### src/rtl/vector_addsub_arbiter.sv
// Round-robin burst arbiter sharing one external lane-wise add/sub datapath
// between two requesters, with a single registered result stage.
module vector_addsub_arbiter #(
  parameter int DATA_WIDTH = 19,
  parameter int LANES      = 6,
  parameter int TAG_WIDTH  = 4
) (
  input  logic                                clk,
  input  logic                                rst_n,
  input  logic [1:0]                          req_valid,
  output logic [1:0]                          req_ready,
  input  logic [1:0]                          req_last,
  input  logic [1:0][LANES*DATA_WIDTH-1:0]    req_op1,
  input  logic [1:0][LANES*DATA_WIDTH-1:0]    req_op2,
  input  logic [1:0]                          req_mode,
  input  logic [1:0][TAG_WIDTH-1:0]           req_tag,
  output logic [LANES*DATA_WIDTH-1:0]         alu_op1,
  output logic [LANES*DATA_WIDTH-1:0]         alu_op2,
  output logic                                alu_mode,
  input  logic [LANES*DATA_WIDTH-1:0]         alu_out,
  input  logic [LANES-1:0]                    alu_C,
  input  logic [LANES-1:0]                    alu_V,
  input  logic [LANES-1:0]                    alu_N,
  output logic                                res_valid,
  input  logic                                res_ready,
  output logic                                res_id,
  output logic [TAG_WIDTH-1:0]                res_tag,
  output logic [LANES*DATA_WIDTH-1:0]         res_data,
  output logic [LANES-1:0]                    res_C,
  output logic [LANES-1:0]                    res_V,
  output logic [LANES-1:0]                    res_N,
  output logic                                busy,
  output logic [1:0]                          dbg_state
);

  // Handshake: a beat on port g transfers on a rising edge where
  // req_valid[g] & req_ready[g]; a result transfers where res_valid & res_ready.

  typedef enum logic [1:0] {
    IDLE = 2'd0,
    OWN0 = 2'd1,
    OWN1 = 2'd2
  } state_t;

  state_t state, state_nx;
  logic   rr_ptr, rr_nx;
  logic   grant_any, grant_id;
  logic   slot_free, accept;

  // Output stage can take a new beat if empty or being drained this cycle.
  assign slot_free = !res_valid || res_ready;

  always_comb begin
    grant_any = 1'b0;
    grant_id  = rr_ptr;
    case (state)
      IDLE: begin
        if (req_valid[0] && req_valid[1]) begin
          grant_any = 1'b1;
          grant_id  = rr_ptr;
        end else if (req_valid[0]) begin
          grant_any = 1'b1;
          grant_id  = 1'b0;
        end else if (req_valid[1]) begin
          grant_any = 1'b1;
          grant_id  = 1'b1;
        end
      end
      OWN0: begin
        grant_any = 1'b1;
        grant_id  = 1'b0;
      end
      OWN1: begin
        grant_any = 1'b1;
        grant_id  = 1'b1;
      end
      default: ;
    endcase
  end

  always_comb begin
    req_ready = 2'b00;
    if (rst_n && grant_any && slot_free) req_ready[grant_id] = 1'b1;
  end

  assign accept = rst_n && grant_any && slot_free && req_valid[grant_id];

  // With no grant the mux still follows rr_ptr; nothing is captured.
  assign alu_op1  = req_op1[grant_id];
  assign alu_op2  = req_op2[grant_id];
  assign alu_mode = req_mode[grant_id];

  always_comb begin
    state_nx = state;
    rr_nx    = rr_ptr;
    if (accept) begin
      if (req_last[grant_id]) begin
        state_nx = IDLE;
        rr_nx    = ~grant_id;
      end else begin
        state_nx = grant_id ? OWN1 : OWN0;
      end
    end
  end

  always_ff @(posedge clk or negedge rst_n) begin
    if (!rst_n) begin
      state  <= IDLE;
      rr_ptr <= 1'b0;
    end else begin
      state  <= state_nx;
      rr_ptr <= rr_nx;
    end
  end

  always_ff @(posedge clk or negedge rst_n) begin
    if (!rst_n) begin
      res_valid <= 1'b0;
      res_id    <= 1'b0;
      res_tag   <= '0;
      res_data  <= '0;
      res_C     <= '0;
      res_V     <= '0;
      res_N     <= '0;
    end else if (accept) begin
      res_valid <= 1'b1;
      res_id    <= grant_id;
      res_tag   <= req_tag[grant_id];
      res_data  <= alu_out;
      res_C     <= alu_C;
      res_V     <= alu_V;
      res_N     <= alu_N;
    end else if (res_ready) begin
      res_valid <= 1'b0;
    end
  end

  assign busy      = (state != IDLE);
  assign dbg_state = state;

endmodule
### config.mk
export PLATFORM = ihp-sg13g2
export DESIGN_NAME = vector_addsub_arbiter
export DESIGN_NICKNAME = d
export VERILOG_FILES = /design/src/rtl/vector_addsub_arbiter.sv
export SDC_FILE = /design/constraint.sdc
export NUM_CORES = 1
export LEC_CHECK = 0
export BUFFER_PORTS_ARGS = -buffer_cell sg13g2_buf_2
export CELL_PAD_IN_SITES_DETAIL_PLACEMENT = 2
export CELL_PAD_IN_SITES_GLOBAL_PLACEMENT = 2
export CORE_AREA = 18 18 316 319
export DETAILED_ROUTE_END_ITERATION = 6
export DIE_AREA = 0 0 334 337
export GPL_TIMING_DRIVEN = 0
export PLACE_DENSITY_LB_ADDON = 0.15
export RECOVER_POWER = 50
export SYNTH_ARGS = -nofsm -noshare
export SYNTH_HDL_FRONTEND = slang
export SYNTH_SLANG_ARGS = --single-unit
export TNS_END_PERCENT = 100
### constraint.sdc
create_clock -name clk -period 1.6 [get_ports clk]
set_clock_uncertainty 0.15 [all_clocks]
set_input_delay 0.16 -clock clk [delete_from_list [all_inputs] [get_ports clk]]
set_output_delay 0.16 -clock clk [all_outputs]
set_load 0.01 [all_outputs]
==> qor.csv, run 1 <==
stage;metric;value;unit
clock_tree;CTS Sinks;141;
final_layout;Area growth, synth to finish;112;%
synthesis;post-synthesis cell count;606;
sta;setup ws final;-0.0678;ns
clock_tree;worst skew pair latency;0.28;ns
route;DRC errors left;0;
hold_path;hold depth;4;
final_layout;final std cells w/o fill;1883;
die;Chip Width;334;um
die;FP Rows;79;
die;die height;337;um
die;# IOs;977;
sta;Slew @ Worst Pin;0.273;ns
outcome;status;finished, violations left;
critical_path;crit path launch type;flop;
route;WL/cell;58.3;um
critical_path;CP Class;reg -> out;
power_and_ir_drop;Int Pwr;20.5;mW
synthesis;mapped cell area;15200;um2
global_routing;largest net degree at the start of global routing;17;
critical_path;critical path endpoint category;primary output;
clock_tree;clk slew on worst S/H paths;0.02;ns
power_and_ir_drop;sequential power share;25.5;%
sta;worst rel slew slack;89.1;%
global_routing;first-pass GRT wire length;137000;um
clock_tree;root buf cell;buf_16;
synthesis;YS warnings;1;
sta;Final Hold Viols;0;
global_routing;GR Overflow Total;0;
synthesis;Mapped Nets;1211;
power_and_ir_drop;Net Sw Power;7.89;mW
placement;HPWL after DPL;95700;um
sta;unrepaired setup endpoints after global routing;true;
hold_path;worst hold path type;in -> reg;
critical_path;required time of the critical path;1.29;ns
route;post-route ant nets;0;
synthesis;Seq/Total Area, Yosys;45.4;%
critical_path;crit path DAT;1.36;ns
placement;placed insts;1645;
critical_path;reg2reg setup slack;0.06;ns
sta;Peak Freq;0.600;GHz
route;Initial DRT Pass Iterations;4;
placement;port bufs;975;
flow_run;max cap viols;0;
die;die footprint;113000;um2
global_routing;vias in the first global route;11600;
critical_path;r2r startpoint;dbg_state[0]$_DFFE_PN0P_;
clock_tree;H-tree Lvls;5;
critical_path;top fanout value on the critical path;8;
sta;Period minus WS final;1.67;ns
power_and_ir_drop;pwr/cell area;878;nW/um2
placement;Post-Place Setup Slack;-1.47;ns
power_and_ir_drop;clock power share;21.5;%
power_and_ir_drop;Comb power frac;53.0;%
synthesis;Syn Area/Cell;25.1;um2
die;initial core utilization;17.1;%
final_layout;final net count;2473;
power_and_ir_drop;Pleak;3870;nW
final_layout;layout cell share with drive strength beyond 1;56.7;%
die;Tap Cells;0;
power_and_ir_drop;switching portion of total power;27.8;%
synthesis;library cells used by synthesis;24;
die;Placeable Area;88900;um2
outcome;failing checks;fanout limit, setup timing;
sta;Slew Limit Fails;0;
clock_tree;CTS buffer count;49;
route;Avg Vias per Cell;5.55;
clock_tree;TritonCTS clock tree;built;
route;DR vias;10500;
route;1st-iter DRT viols;639;
sta;max-fanout violation count;1;
global_routing;Tot GR Track Use;12.1;%
final_layout;Layout Utilization;36.3;%
sta;final setup vio count;208;
route;drt total wl;110000;um
synthesis;Yosys reg bits;141;
critical_path;RR Endpoint;res_data[60]$_DFFE_PN0P_;
global_routing;initial antenna violation count;8;
critical_path;R2R cell count;10;
hold_path;HP Start;req_valid[0];
placement;gp weighted congestion;0.791;
power_and_ir_drop;Peak VDD IR;11.8;mV
sta;period utilisation layout;104;%
hold_path;Worst Hold End;rr_ptr$_DFFE_PN0P_;
power_and_ir_drop;Pwr Total;28.4;mW
clock_tree;clk buf depth;3;
[power by group through the flow]
stage | registers (mW) | clock network (mW) | logic [mW]
2_1_floorplan | 7.43 | 0 | 5.42
3_3_place_gp | 7.19 | 0 | 10.6
3_5_place_dp | 7.20 | 0 | 10.9
4_1_cts | 7.21 | 6.13 | 14.1
5_1_grt | 7.34 | 6.36 | 15.6
6_report | 7.23 | 6.10 | 15.0
[cells by family (layout without fill, tap and decap cells)]
group / count (synthesis) / after routing / synth area share, %
flip-flops: 141 / 141 / 45.4
multiplexers: 361 / 361 / 43.0
other: 0 / 4 / 0
buffers and inverters: 61 / 1334 / 8.89
AO/OA/AOI/OAI: 19 / 19 / 1.33
AND/OR/NAND/NOR: 24 / 24 / 1.41
[stage by stage]
| step | area, um2 | TNS (ns) | hold slack (ns) |
|---|---|---|---|
| final | 32300 | -7.61 | 0.0447 |
| after global routing | 32300 | -33.98 | 0.0631 |
| after CTS | 31600 | -19.89 | 0.0462 |
| after detailed placement | 24500 | -237.40 | 0.144 |
| after global placement | 24100 | -329.57 | 0.142 |
| after floorplan | 15200 | 0 | 0.107 |
[placed cells by master (no fill, tap or decap)]
cell | netlist | layout
a21o_1 | 2 | 2
a21oi_1 | 4 | 2
a21oi_2 | 0 | 2
a221oi_1 | 4 | 4
a22oi_1 | 1 | 1
and2_1 | 2 | 2
antennanp | 0 | 4
buf_1 | 1 | 110
buf_16 | 14 | 117
buf_2 | 7 | 844
buf_4 | 4 | 10
buf_8 | 22 | 84
dfrbpq_1 | 141 | 138
dfrbpq_2 | 0 | 3
dlygate4sd3_1 | 0 | 143
inv_1 | 13 | 25
inv_4 | 0 | 1
mux2_1 | 361 | 360
mux2_2 | 0 | 1
nand2_1 | 3 | 3
nand2b_2 | 1 | 1
nand3_1 | 3 | 3
nand3b_1 | 1 | 1
nand4_1 | 1 | 1
nor2_1 | 7 | 6
nor2_2 | 0 | 1
nor2b_1 | 2 | 1
nor2b_2 | 1 | 2
nor3_1 | 1 | 1
o21ai_1 | 8 | 8
or2_1 | 2 | 2
[cell usage after synthesis, drive strengths merged]
| cell type | count | area [um2] |
|---|---|---|
| nand3 | 3 | 27.2 |
| a22oi | 1 | 10.8 |
| nor2 | 7 | 50.8 |
| a21o | 2 | 25.4 |
| buf | 48 | 1280 |
| dfrbpq | 141 | 6910 |
| nand3b | 1 | 12.7 |
| and2 | 2 | 18.1 |
| nor3 | 1 | 9.07 |
| mux2 | 361 | 6550 |
| o21ai | 8 | 72.6 |
| inv | 13 | 70.8 |
| a221oi | 4 | 58.1 |
| nand2b | 1 | 14.5 |
| nand2 | 3 | 21.8 |
| nand4 | 1 | 10.9 |
| nor2b | 3 | 30.8 |
| or2 | 2 | 18.1 |
| a21oi | 4 | 36.3 |
[flip-flops by register name (all words and copies together) (netlist names)]
name       count
res_C          6
res_tag        4
dbg_state      2
res_data     114
res_N          6
res_valid      1
res_id         1
res_V          6
rr_ptr         1
[final cells by class]
cell class                 instances  area (um2)
clock inverter                    13        70.8
buffer                            43        1720
clock buffer                      49        2220
fill                            5909       56600
antenna                            4        21.8
sequential                       141        6910
timing repair buffer            1216       14300
inverter                          13        76.2
multi-input combinational        404        6990
[what timing repair did]
| item | in CTS | in global routing |
|---|---|---|
| hold buffers | 143 | 0 |
| endpoints found under the hold margin | 140 | 0 |
| setup endpoints to repair | 366 | 327 |
| pin swaps | 3 | 4 |
| gates resized for setup | 254 | 55 |
| setup buffers | 23 | 14 |
| gates cloned | 0 | 0 |
[worst max path at each step]
stage,start,endpoint,cells after the start
final,rr_ptr$_DFFE_PN0P_,alu_op2[91],9
after global placement,rst_n,res_data[23]$_DFFE_PN0P_,8
after floorplan,dbg_state[0]$_DFFE_PN0P_,alu_op1[100],8
after CTS,dbg_state[0]$_DFFE_PN0P_,alu_op1[100],11
after global routing,rr_ptr$_DFFE_PN0P_,alu_op1[100],9
after detailed placement,rst_n,res_C[4]$_DFFE_PN0P_,14
[routing by layer]
| layer | routed length, um | track usage (%) | up-vias |
|---|---|---|---|
| Metal1 | - | - | 4871 |
| Metal2 | 57300 | 29.0 | 5362 |
| Metal3 | 49800 | 19.8 | 211 |
| Metal4 | 2490 | 0.464 | 10 |
| Metal5 | 70 | 0 | - |
[worst max-delay path, cell delays in order (launching register included)]
cell,delay (ns)
dfrbpq_2,0.20
o21ai_1,0.05
a21o_1,0.14
buf_8,0.10
buf_16,0.07
buf_16,0.09
buf_16,0.08
buf_16,0.07
mux2_1,0.18
buf_8,0.10
Power figures use the tool's default switching activity.
==> run 2, diff against run 1 <==
Settings changed: ABC_AREA set to 1, CORE_AREA 18 18 316 319 to 18 18 320 323, DIE_AREA 0 0 334 337 to 0 0 338 341.
==> run 2 against run 1 <==
Against the previous run:
- clock power barely moved
- worst hold slack better by 0.097 ns
- critical path depth is 4 higher
- the run still ends with fanout limit, setup timing unresolved
- synthesized cell count increased by 46%
==> qor.csv, run 2 <==
stage;metric;value;unit
outcome;status;finished, violations left;
outcome;failing checks;fanout limit, setup timing;
sta;Final Hold Viols;0;
clock_tree;TritonCTS clock tree;built;
global_routing;vias in the first global route;13300;
sta;Period minus WS final;1.81;ns
power_and_ir_drop;Peak VDD IR;10.2;mV
synthesis;mux contribution to synthesized area;26.2;%
die;# IOs;977;
critical_path;critical-path cell list;inv_2, a21oi_2, buf_1, inv_2, nand2_2, buf_8, buf_16, buf_16, buf_8, buf_16, buf_16, mux2_1, buf_8;
global_routing;first-pass GRT wire length;146000;um
final_layout;final std cells w/o fill;2239;
placement;port bufs;976;
synthesis;YS warnings;1;
die;FP Rows;80;
synthesis;Synth area leaders;dfrbpq_1 44%, mux2_1 26%, o21ai_1 7.9%, nand2_2 5.9%, inv_1 4.9%;
global_routing;initial antenna violation count;6;
global_routing;Tot GR Track Use;12.5;%
critical_path;critical path's slowest cell;dfrbpq_2;
critical_path;family with the most delay on the worst path;buffers and inverters;
die;Tap Cells;0;
route;WL Metal2;57200;um
die;Chip Width;338;um
final_layout;final net count;2832;
critical_path;top fanout value on the critical path;8;
synthesis;XOR/XNOR Fraction of Synth Area;0;%
clock_tree;worst skew pair latency;0.29;ns
synthesis;Post-synth top flop;dfrbpq_1;
route;Initial DRT Pass Iterations;5;
clock_tree;root buf cell;buf_16;
synthesis;Seq/Total Area, Yosys;43.5;%
synthesis;library cells used by synthesis;17;
critical_path;Crit path top cell by count;buf_16;
final_layout;number of flip-flops in the largest register;114;
die;die height;341;um
route;Avg Vias per Cell;5.31;
power_and_ir_drop;Pwr Total;12.0;mW
critical_path;Buf/Inv on CP;10;
clock_tree;H-tree Lvls;5;
sta;period utilisation layout;113;%
route;WL/cell;52.0;um
sta;unrepaired setup endpoints after global routing;true;
synthesis;Mapped Nets;1487;
final_layout;multi-input logic area;7160;um2
route;top routing layer in use;Metal5;
final_layout;Layout Utilization;39.4;%
final_layout;fillers;6048;
global_routing;GR Overflow Total;0;
placement;HPWL after DPL;102000;um
sta;max-fanout violation count;1;
synthesis;compound-cell area share of the yosys netlist;8.47;%
placement;gp weighted congestion;0.728;
placement;Post-Place Setup Slack;-1.50;ns
final_layout;sequential cell area;6910;um2
synthesis;area share of and/or/nand/nor cells after synthesis;9.62;%
die;die footprint;115000;um2
critical_path;Critical Path Max Stage Delay;0.20;ns
route;DRC errors left;0;
sta;Final Hold Slack;0.142;ns
synthesis;post-synthesis cell count;882;
final_layout;most frequent cells in the layout;829 x buf_2, 211 x mux2_1, 158 x buf_16;
synthesis;Syn Area/Cell;18.0;um2
power_and_ir_drop;pwr/cell area;334;nW/um2
power_and_ir_drop;Pleak;3850;nW
route;DR vias;11900;
critical_path;CP Class;reg -> out;
route;1st-iter DRT viols;579;
sta;Slew Limit Fails;0;
clock_tree;clk buf depth;3;
hold_path;worst hold path type;in -> async;
clock_tree;CTS Sinks;141;
synthesis;count leader, synth;mux2_1;
final_layout;Area growth, synth to finish;126;%
synthesis;largest family of logic cells by synthesized area;multiplexers;
critical_path;crit path launch type;flop;
critical_path;crit path DAT;1.50;ns
die;Placeable Area;91200;um2
sta;Slew @ Worst Pin;0.270;ns
sta;final setup vio count;361;
route;post-route ant nets;0;
final_layout;layout cell share with drive strength beyond 1;56.1;%
route;Metal4 Wirelength;3310;um
flow_run;max cap viols;0;
synthesis;Yosys reg bits;141;
route;Metal3 routed wirelength;55600;um
final_layout;Reg with most FFs;res_data;
sta;worst rel slew slack;89.2;%
final_layout;commonest non-fill, non-tap cell in the layout;buf_2;
synthesis;mapped cell area;15900;um2
die;initial core utilization;17.4;%
synthesis;Synth area leader;dfrbpq_1;
route;drt total wl;116000;um
critical_path;critical path endpoint category;primary output;
global_routing;largest net degree at the start of global routing;17;
critical_path;required time of the critical path;1.29;ns
clock_tree;clk slew on worst S/H paths;0.02;ns
sta;setup ws final;-0.214;ns
synthesis;area share of the largest cell type after synthesis;43.5;%
placement;placed insts;1941;
sta;Peak Freq;0.551;GHz
clock_tree;CTS buffer count;49;
synthesis;Post-synth top cells;229 x mux2_1, 143 x inv_1, 141 x dfrbpq_1, 139 x o21ai_1, 86 x nand2_2;
==> run 2: changes by cell type in the layout (fill, tap and decap cells not counted), sizes merged, moves of 4 or more <==
cell	change
a221oi	-4
nand2	+141
mux2	-132
buf	+92
o21ai	+131
inv	+130
a21oi	+4
==> run 2: report_power, final <==
part	internal [mW]	total (mW)	switching [mW]
Clock	4.46	6.09	1.63
Combinational	0.971	1.63	0.654
Sequential	4.28	4.29	0
Total	9.71	12.0	2.28
==> run 2: kinds of logic (layout without fill, tap and decap cells) <==
family | count (synthesis) | after routing
mux | 229 | 229
buf+inv | 201 | 1557
simple gates | 164 | 164
compound gates | 147 | 147
flops | 141 | 141
other cells | 0 | 1
==> run 2: worst paths after layout <==
kind / startpoint / endpoint / slack, ns / depth (start not counted)
max: dbg_state[1]$_DFFE_PN0P_ / alu_op2[58] / -0.21 / 13
min: rst_n / dbg_state[0]$_DFFE_PN0P_ / 0.14 / 2
max reg2reg: dbg_state[0]$_DFFE_PN0P_ / res_valid$_DFFE_PN0P_ / -0.13 / 18
min reg2reg: res_data[34]$_DFFE_PN0P_ / res_data[34]$_DFFE_PN0P_ / 0.14 / 2
max in group asynchronous: rst_n / res_data[2]$_DFFE_PN0P_ / 0.57 / 4
min in group clk: res_data[34]$_DFFE_PN0P_ / res_data[34]$_DFFE_PN0P_ / 0.14 / 2
==> run 2: layout make-up <==
| class | instances | area share (%) |
|---|---|---|
| Timing Repair Buffer | 1298 | 46.4 |
| Clock inverter | 13 | 0.197 |
| Buffer | 54 | 5.85 |
| Clock buffer | 49 | 6.19 |
| Sequential cell | 141 | 19.2 |
| Antenna cell | 1 | 0.0152 |
| Multi-Input combinational cell | 540 | 19.9 |
| Inverter | 143 | 2.19 |
==> run 2: worst reg2reg max path, stage by stage, from the launching register on <==
cell and delay, ns:
dfrbpq_2 0.21, a21oi_2 0.08, buf_2 0.08, a21oi_2 0.07, nand3_1 0.14, buf_1 0.11, buf_1 0.06, buf_1 0.06
buf_1 0.06, buf_1 0.06, buf_1 0.06, buf_1 0.06, buf_2 0.07, buf_2 0.07, buf_1 0.06, buf_1 0.06
buf_1 0.06, buf_1 0.06, nand3_1 0.03
==> run 2: layer usage <==
layer,GRT usage [%],vias up
Metal1,-,5724
Metal4,0.782,14
Metal3,21.9,202
Metal2,27.7,5942
Metal5,0.0955,-
==> run 2: metrics by stage <==
| step | setup TNS (ns) | cell area [um2] |
|---|---|---|
| floorplan | 0 | 15900 |
| global placement | -365.84 | 24700 |
| detailed placement | -208.93 | 25300 |
| CTS | -24.49 | 32800 |
| global route | -84.77 | 35900 |
| finish | -40.21 | 35900 |
==> run 2: what timing repair did <==
item | in CTS | in global routing
hold endpoints to repair | 140 | 2
pin swaps | 3 | 13
hold buffers | 144 | 2
setup endpoints to repair | 366 | 365
resized for setup | 321 | 231
setup buffers | 43 | 77
==> run 3, diff against run 2 <==
Settings changed: REMOVE_ABC_BUFFERS set to 1.
==> run 3 against run 2 <==
Against the previous run:
- the flow still finishes with violations (fanout limit, setup timing)
- sequential power about the same
- clock power up 1%
- cell area down 3.7%
- routed wire length down 0.51%
- register-to-register slack worse by 0.02 ns
- sequential share of layout area up 0.75 points
- cell count down 2.0%
- power up 0.66%
- largest cell class unchanged
- largest power group unchanged
- highest routed layer unchanged
==> qor.csv, run 3 (synthesized netlist as in run 2, its figures left out) <==
stage;metric;value;unit
global_routing;GRT Metal3 Usage;21.6;%
route;1st-iter DRT viols;604;
die;Tap Cells;0;
power_and_ir_drop;pwr/cell area;349;nW/um2
global_routing;initial antenna violation count;3;
final_layout;Area growth, synth to finish;118;%
route;DRC errors left;0;
die;FP Rows;80;
global_routing;layer with the highest usage;Metal2;
sta;Slew @ Worst Pin;0.300;ns
global_routing;GR Overflow Total;0;
global_routing;grt Metal4 use;0.536;%
clock_tree;CTS buffer count;49;
hold_path;hold depth;4;
sta;final setup vio count;344;
route;WL/cell;52.8;um
power_and_ir_drop;Pleak;3900;nW
sta;max-fanout violation count;1;
sta;period utilisation layout;113;%
clock_tree;CTS Sinks;141;
die;# IOs;977;
critical_path;R2R cell count;16;
global_routing;first-pass GRT wire length;146000;um
route;drt total wl;116000;um
critical_path;crit path DAT;1.50;ns
global_routing;Metal2 usage;27.8;%
final_layout;# diodes;0;
route;Initial DRT Pass Iterations;4;
final_layout;Reg with most FFs;res_data;
flow_run;max cap viols;0;
placement;placed insts;1918;
placement;port bufs;976;
sta;Final Hold Viols;0;
critical_path;top fanout value on the critical path;8;
placement;Post-Place Setup Slack;-1.66;ns
final_layout;commonest non-fill, non-tap cell in the layout;buf_2;
sta;Peak Freq;0.553;GHz
global_routing;Tot GR Track Use;12.5;%
sta;setup ws final;-0.209;ns
sta;unrepaired setup endpoints after global routing;true;
route;post-route ant nets;0;
die;Chip Width;338;um
sta;Slew Limit Fails;0;
die;Placeable Area;91200;um2
critical_path;critical path endpoint category;primary output;
outcome;status;finished, violations left;
final_layout;final std cells w/o fill;2195;
clock_tree;worst skew pair latency;0.28;ns
final_layout;fillers;6105;
global_routing;vias in the first global route;13400;
clock_tree;clk buf depth;3;
final_layout;fin area;34600;um2
clock_tree;root buf cell;buf_16;
final_layout;final net count;2789;
die;initial core utilization;17.4;%
final_layout;most frequent cells in the layout;839 x buf_2, 169 x mux2_1, 153 x inv_1;
clock_tree;clk slew on worst S/H paths;0.02;ns
power_and_ir_drop;Peak VDD IR;12.1;mV
hold_path;worst hold path type;in -> reg;
power_and_ir_drop;Pwr Total;12.1;mW
global_routing;largest net degree at the start of global routing;17;
die;die footprint;115000;um2
clock_tree;H-tree Lvls;5;
route;DR vias;11800;
critical_path;CP Class;reg -> out;
sta;worst rel slew slack;88.0;%
final_layout;layout cell share with drive strength beyond 1;58.9;%
final_layout;number of flip-flops in the largest register;114;
sta;Period minus WS final;1.81;ns
placement;Post-DP Area;24400;um2
die;die height;341;um
route;Avg Vias per Cell;5.39;
placement;HPWL after DPL;97700;um
outcome;failing checks;fanout limit, setup timing;
critical_path;crit path launch type;flop;
critical_path;required time of the critical path;1.29;ns
placement;gp weighted congestion;0.724;
clock_tree;TritonCTS clock tree;built;
[run 3: worst paths after layout]
| path | from | endpoint | slack, ns |
|---|---|---|---|
| setup / recovery | dbg_state[0]$_DFFE_PN0P_ | alu_op2[98] | -0.21 |
| max in group asynchronous | rst_n | res_data[88]$_DFFE_PN0P_ | 0.43 |
| min in group asynchronous | rst_n | res_data[81]$_DFFE_PN0P_ | 0.06 |
| hold / removal | req_last[1] | dbg_state[1]$_DFFE_PN0P_ | 0.03 |
| hold reg to reg | res_data[6]$_DFFE_PN0P_ | res_data[6]$_DFFE_PN0P_ | 0.14 |
| setup reg to reg | dbg_state[0]$_DFFE_PN0P_ | rr_ptr$_DFFE_PN0P_ | -0.15 |
[run 3: final cells by class]
cell class                 count  area [um2]  area share (%)
inverter                     143         787            2.28
timing repair buffer        1309       17300            50.0
multi-input combinational    540        7310            21.1
sequential                   141        6910            20.0
clock buffer                  49        2220            6.43
clock inverter                13        70.8           0.205
[run 3: per-layer routing]
metal,wire length [um],vias to the layer above
Metal1,-,5624
Metal3,55000,248
Metal4,3160,26
Metal2,56400,5924
Metal5,1220,-
[run 3: stage by stage]
| step | hold slack [ns] | setup TNS (ns) | utilization (%) |
|---|---|---|---|
| 2_1_floorplan | 0.103 | -1182.54 | - |
| 3_3_place_gp | 0.130 | -1926.94 | 25.9 |
| 5_1_grt | 0.0524 | -61.35 | 37.9 |
| 6_report | 0.0285 | -27.64 | 37.9 |
| 4_1_cts | 0.0141 | -42.30 | 37.5 |
| 3_5_place_dp | 0.136 | -337.12 | 26.8 |
[run 3: repair_timing]
action | CTS | global route
setup buffers | 66 | 23
resized for setup | 567 | 46
hold buffers | 144 | 1
setup endpoints to repair | 372 | 371
endpoints found under the hold margin | 140 | 1
pin swaps | 6 | 4
[run 3: critical path: stages (launching register included)]
cell and delay, ns:
dfrbpq_2 0.20, a21oi_2 0.09, nand2_2 0.07, nand2_2 0.06, buf_2 0.10, buf_16 0.09
buf_16 0.07, buf_16 0.06, buf_16 0.06, buf_16 0.07, mux2_2 0.23, buf_8 0.11
[run 3: where the power goes]
group | switching, mW | total, mW | internal (mW)
Combinational | 0.667 | 1.64 | 0.975
Clock | 1.69 | 6.15 | 4.46
Sequential | 0 | 4.28 | 4.28
Total | 2.36 | 12.1 | 9.72
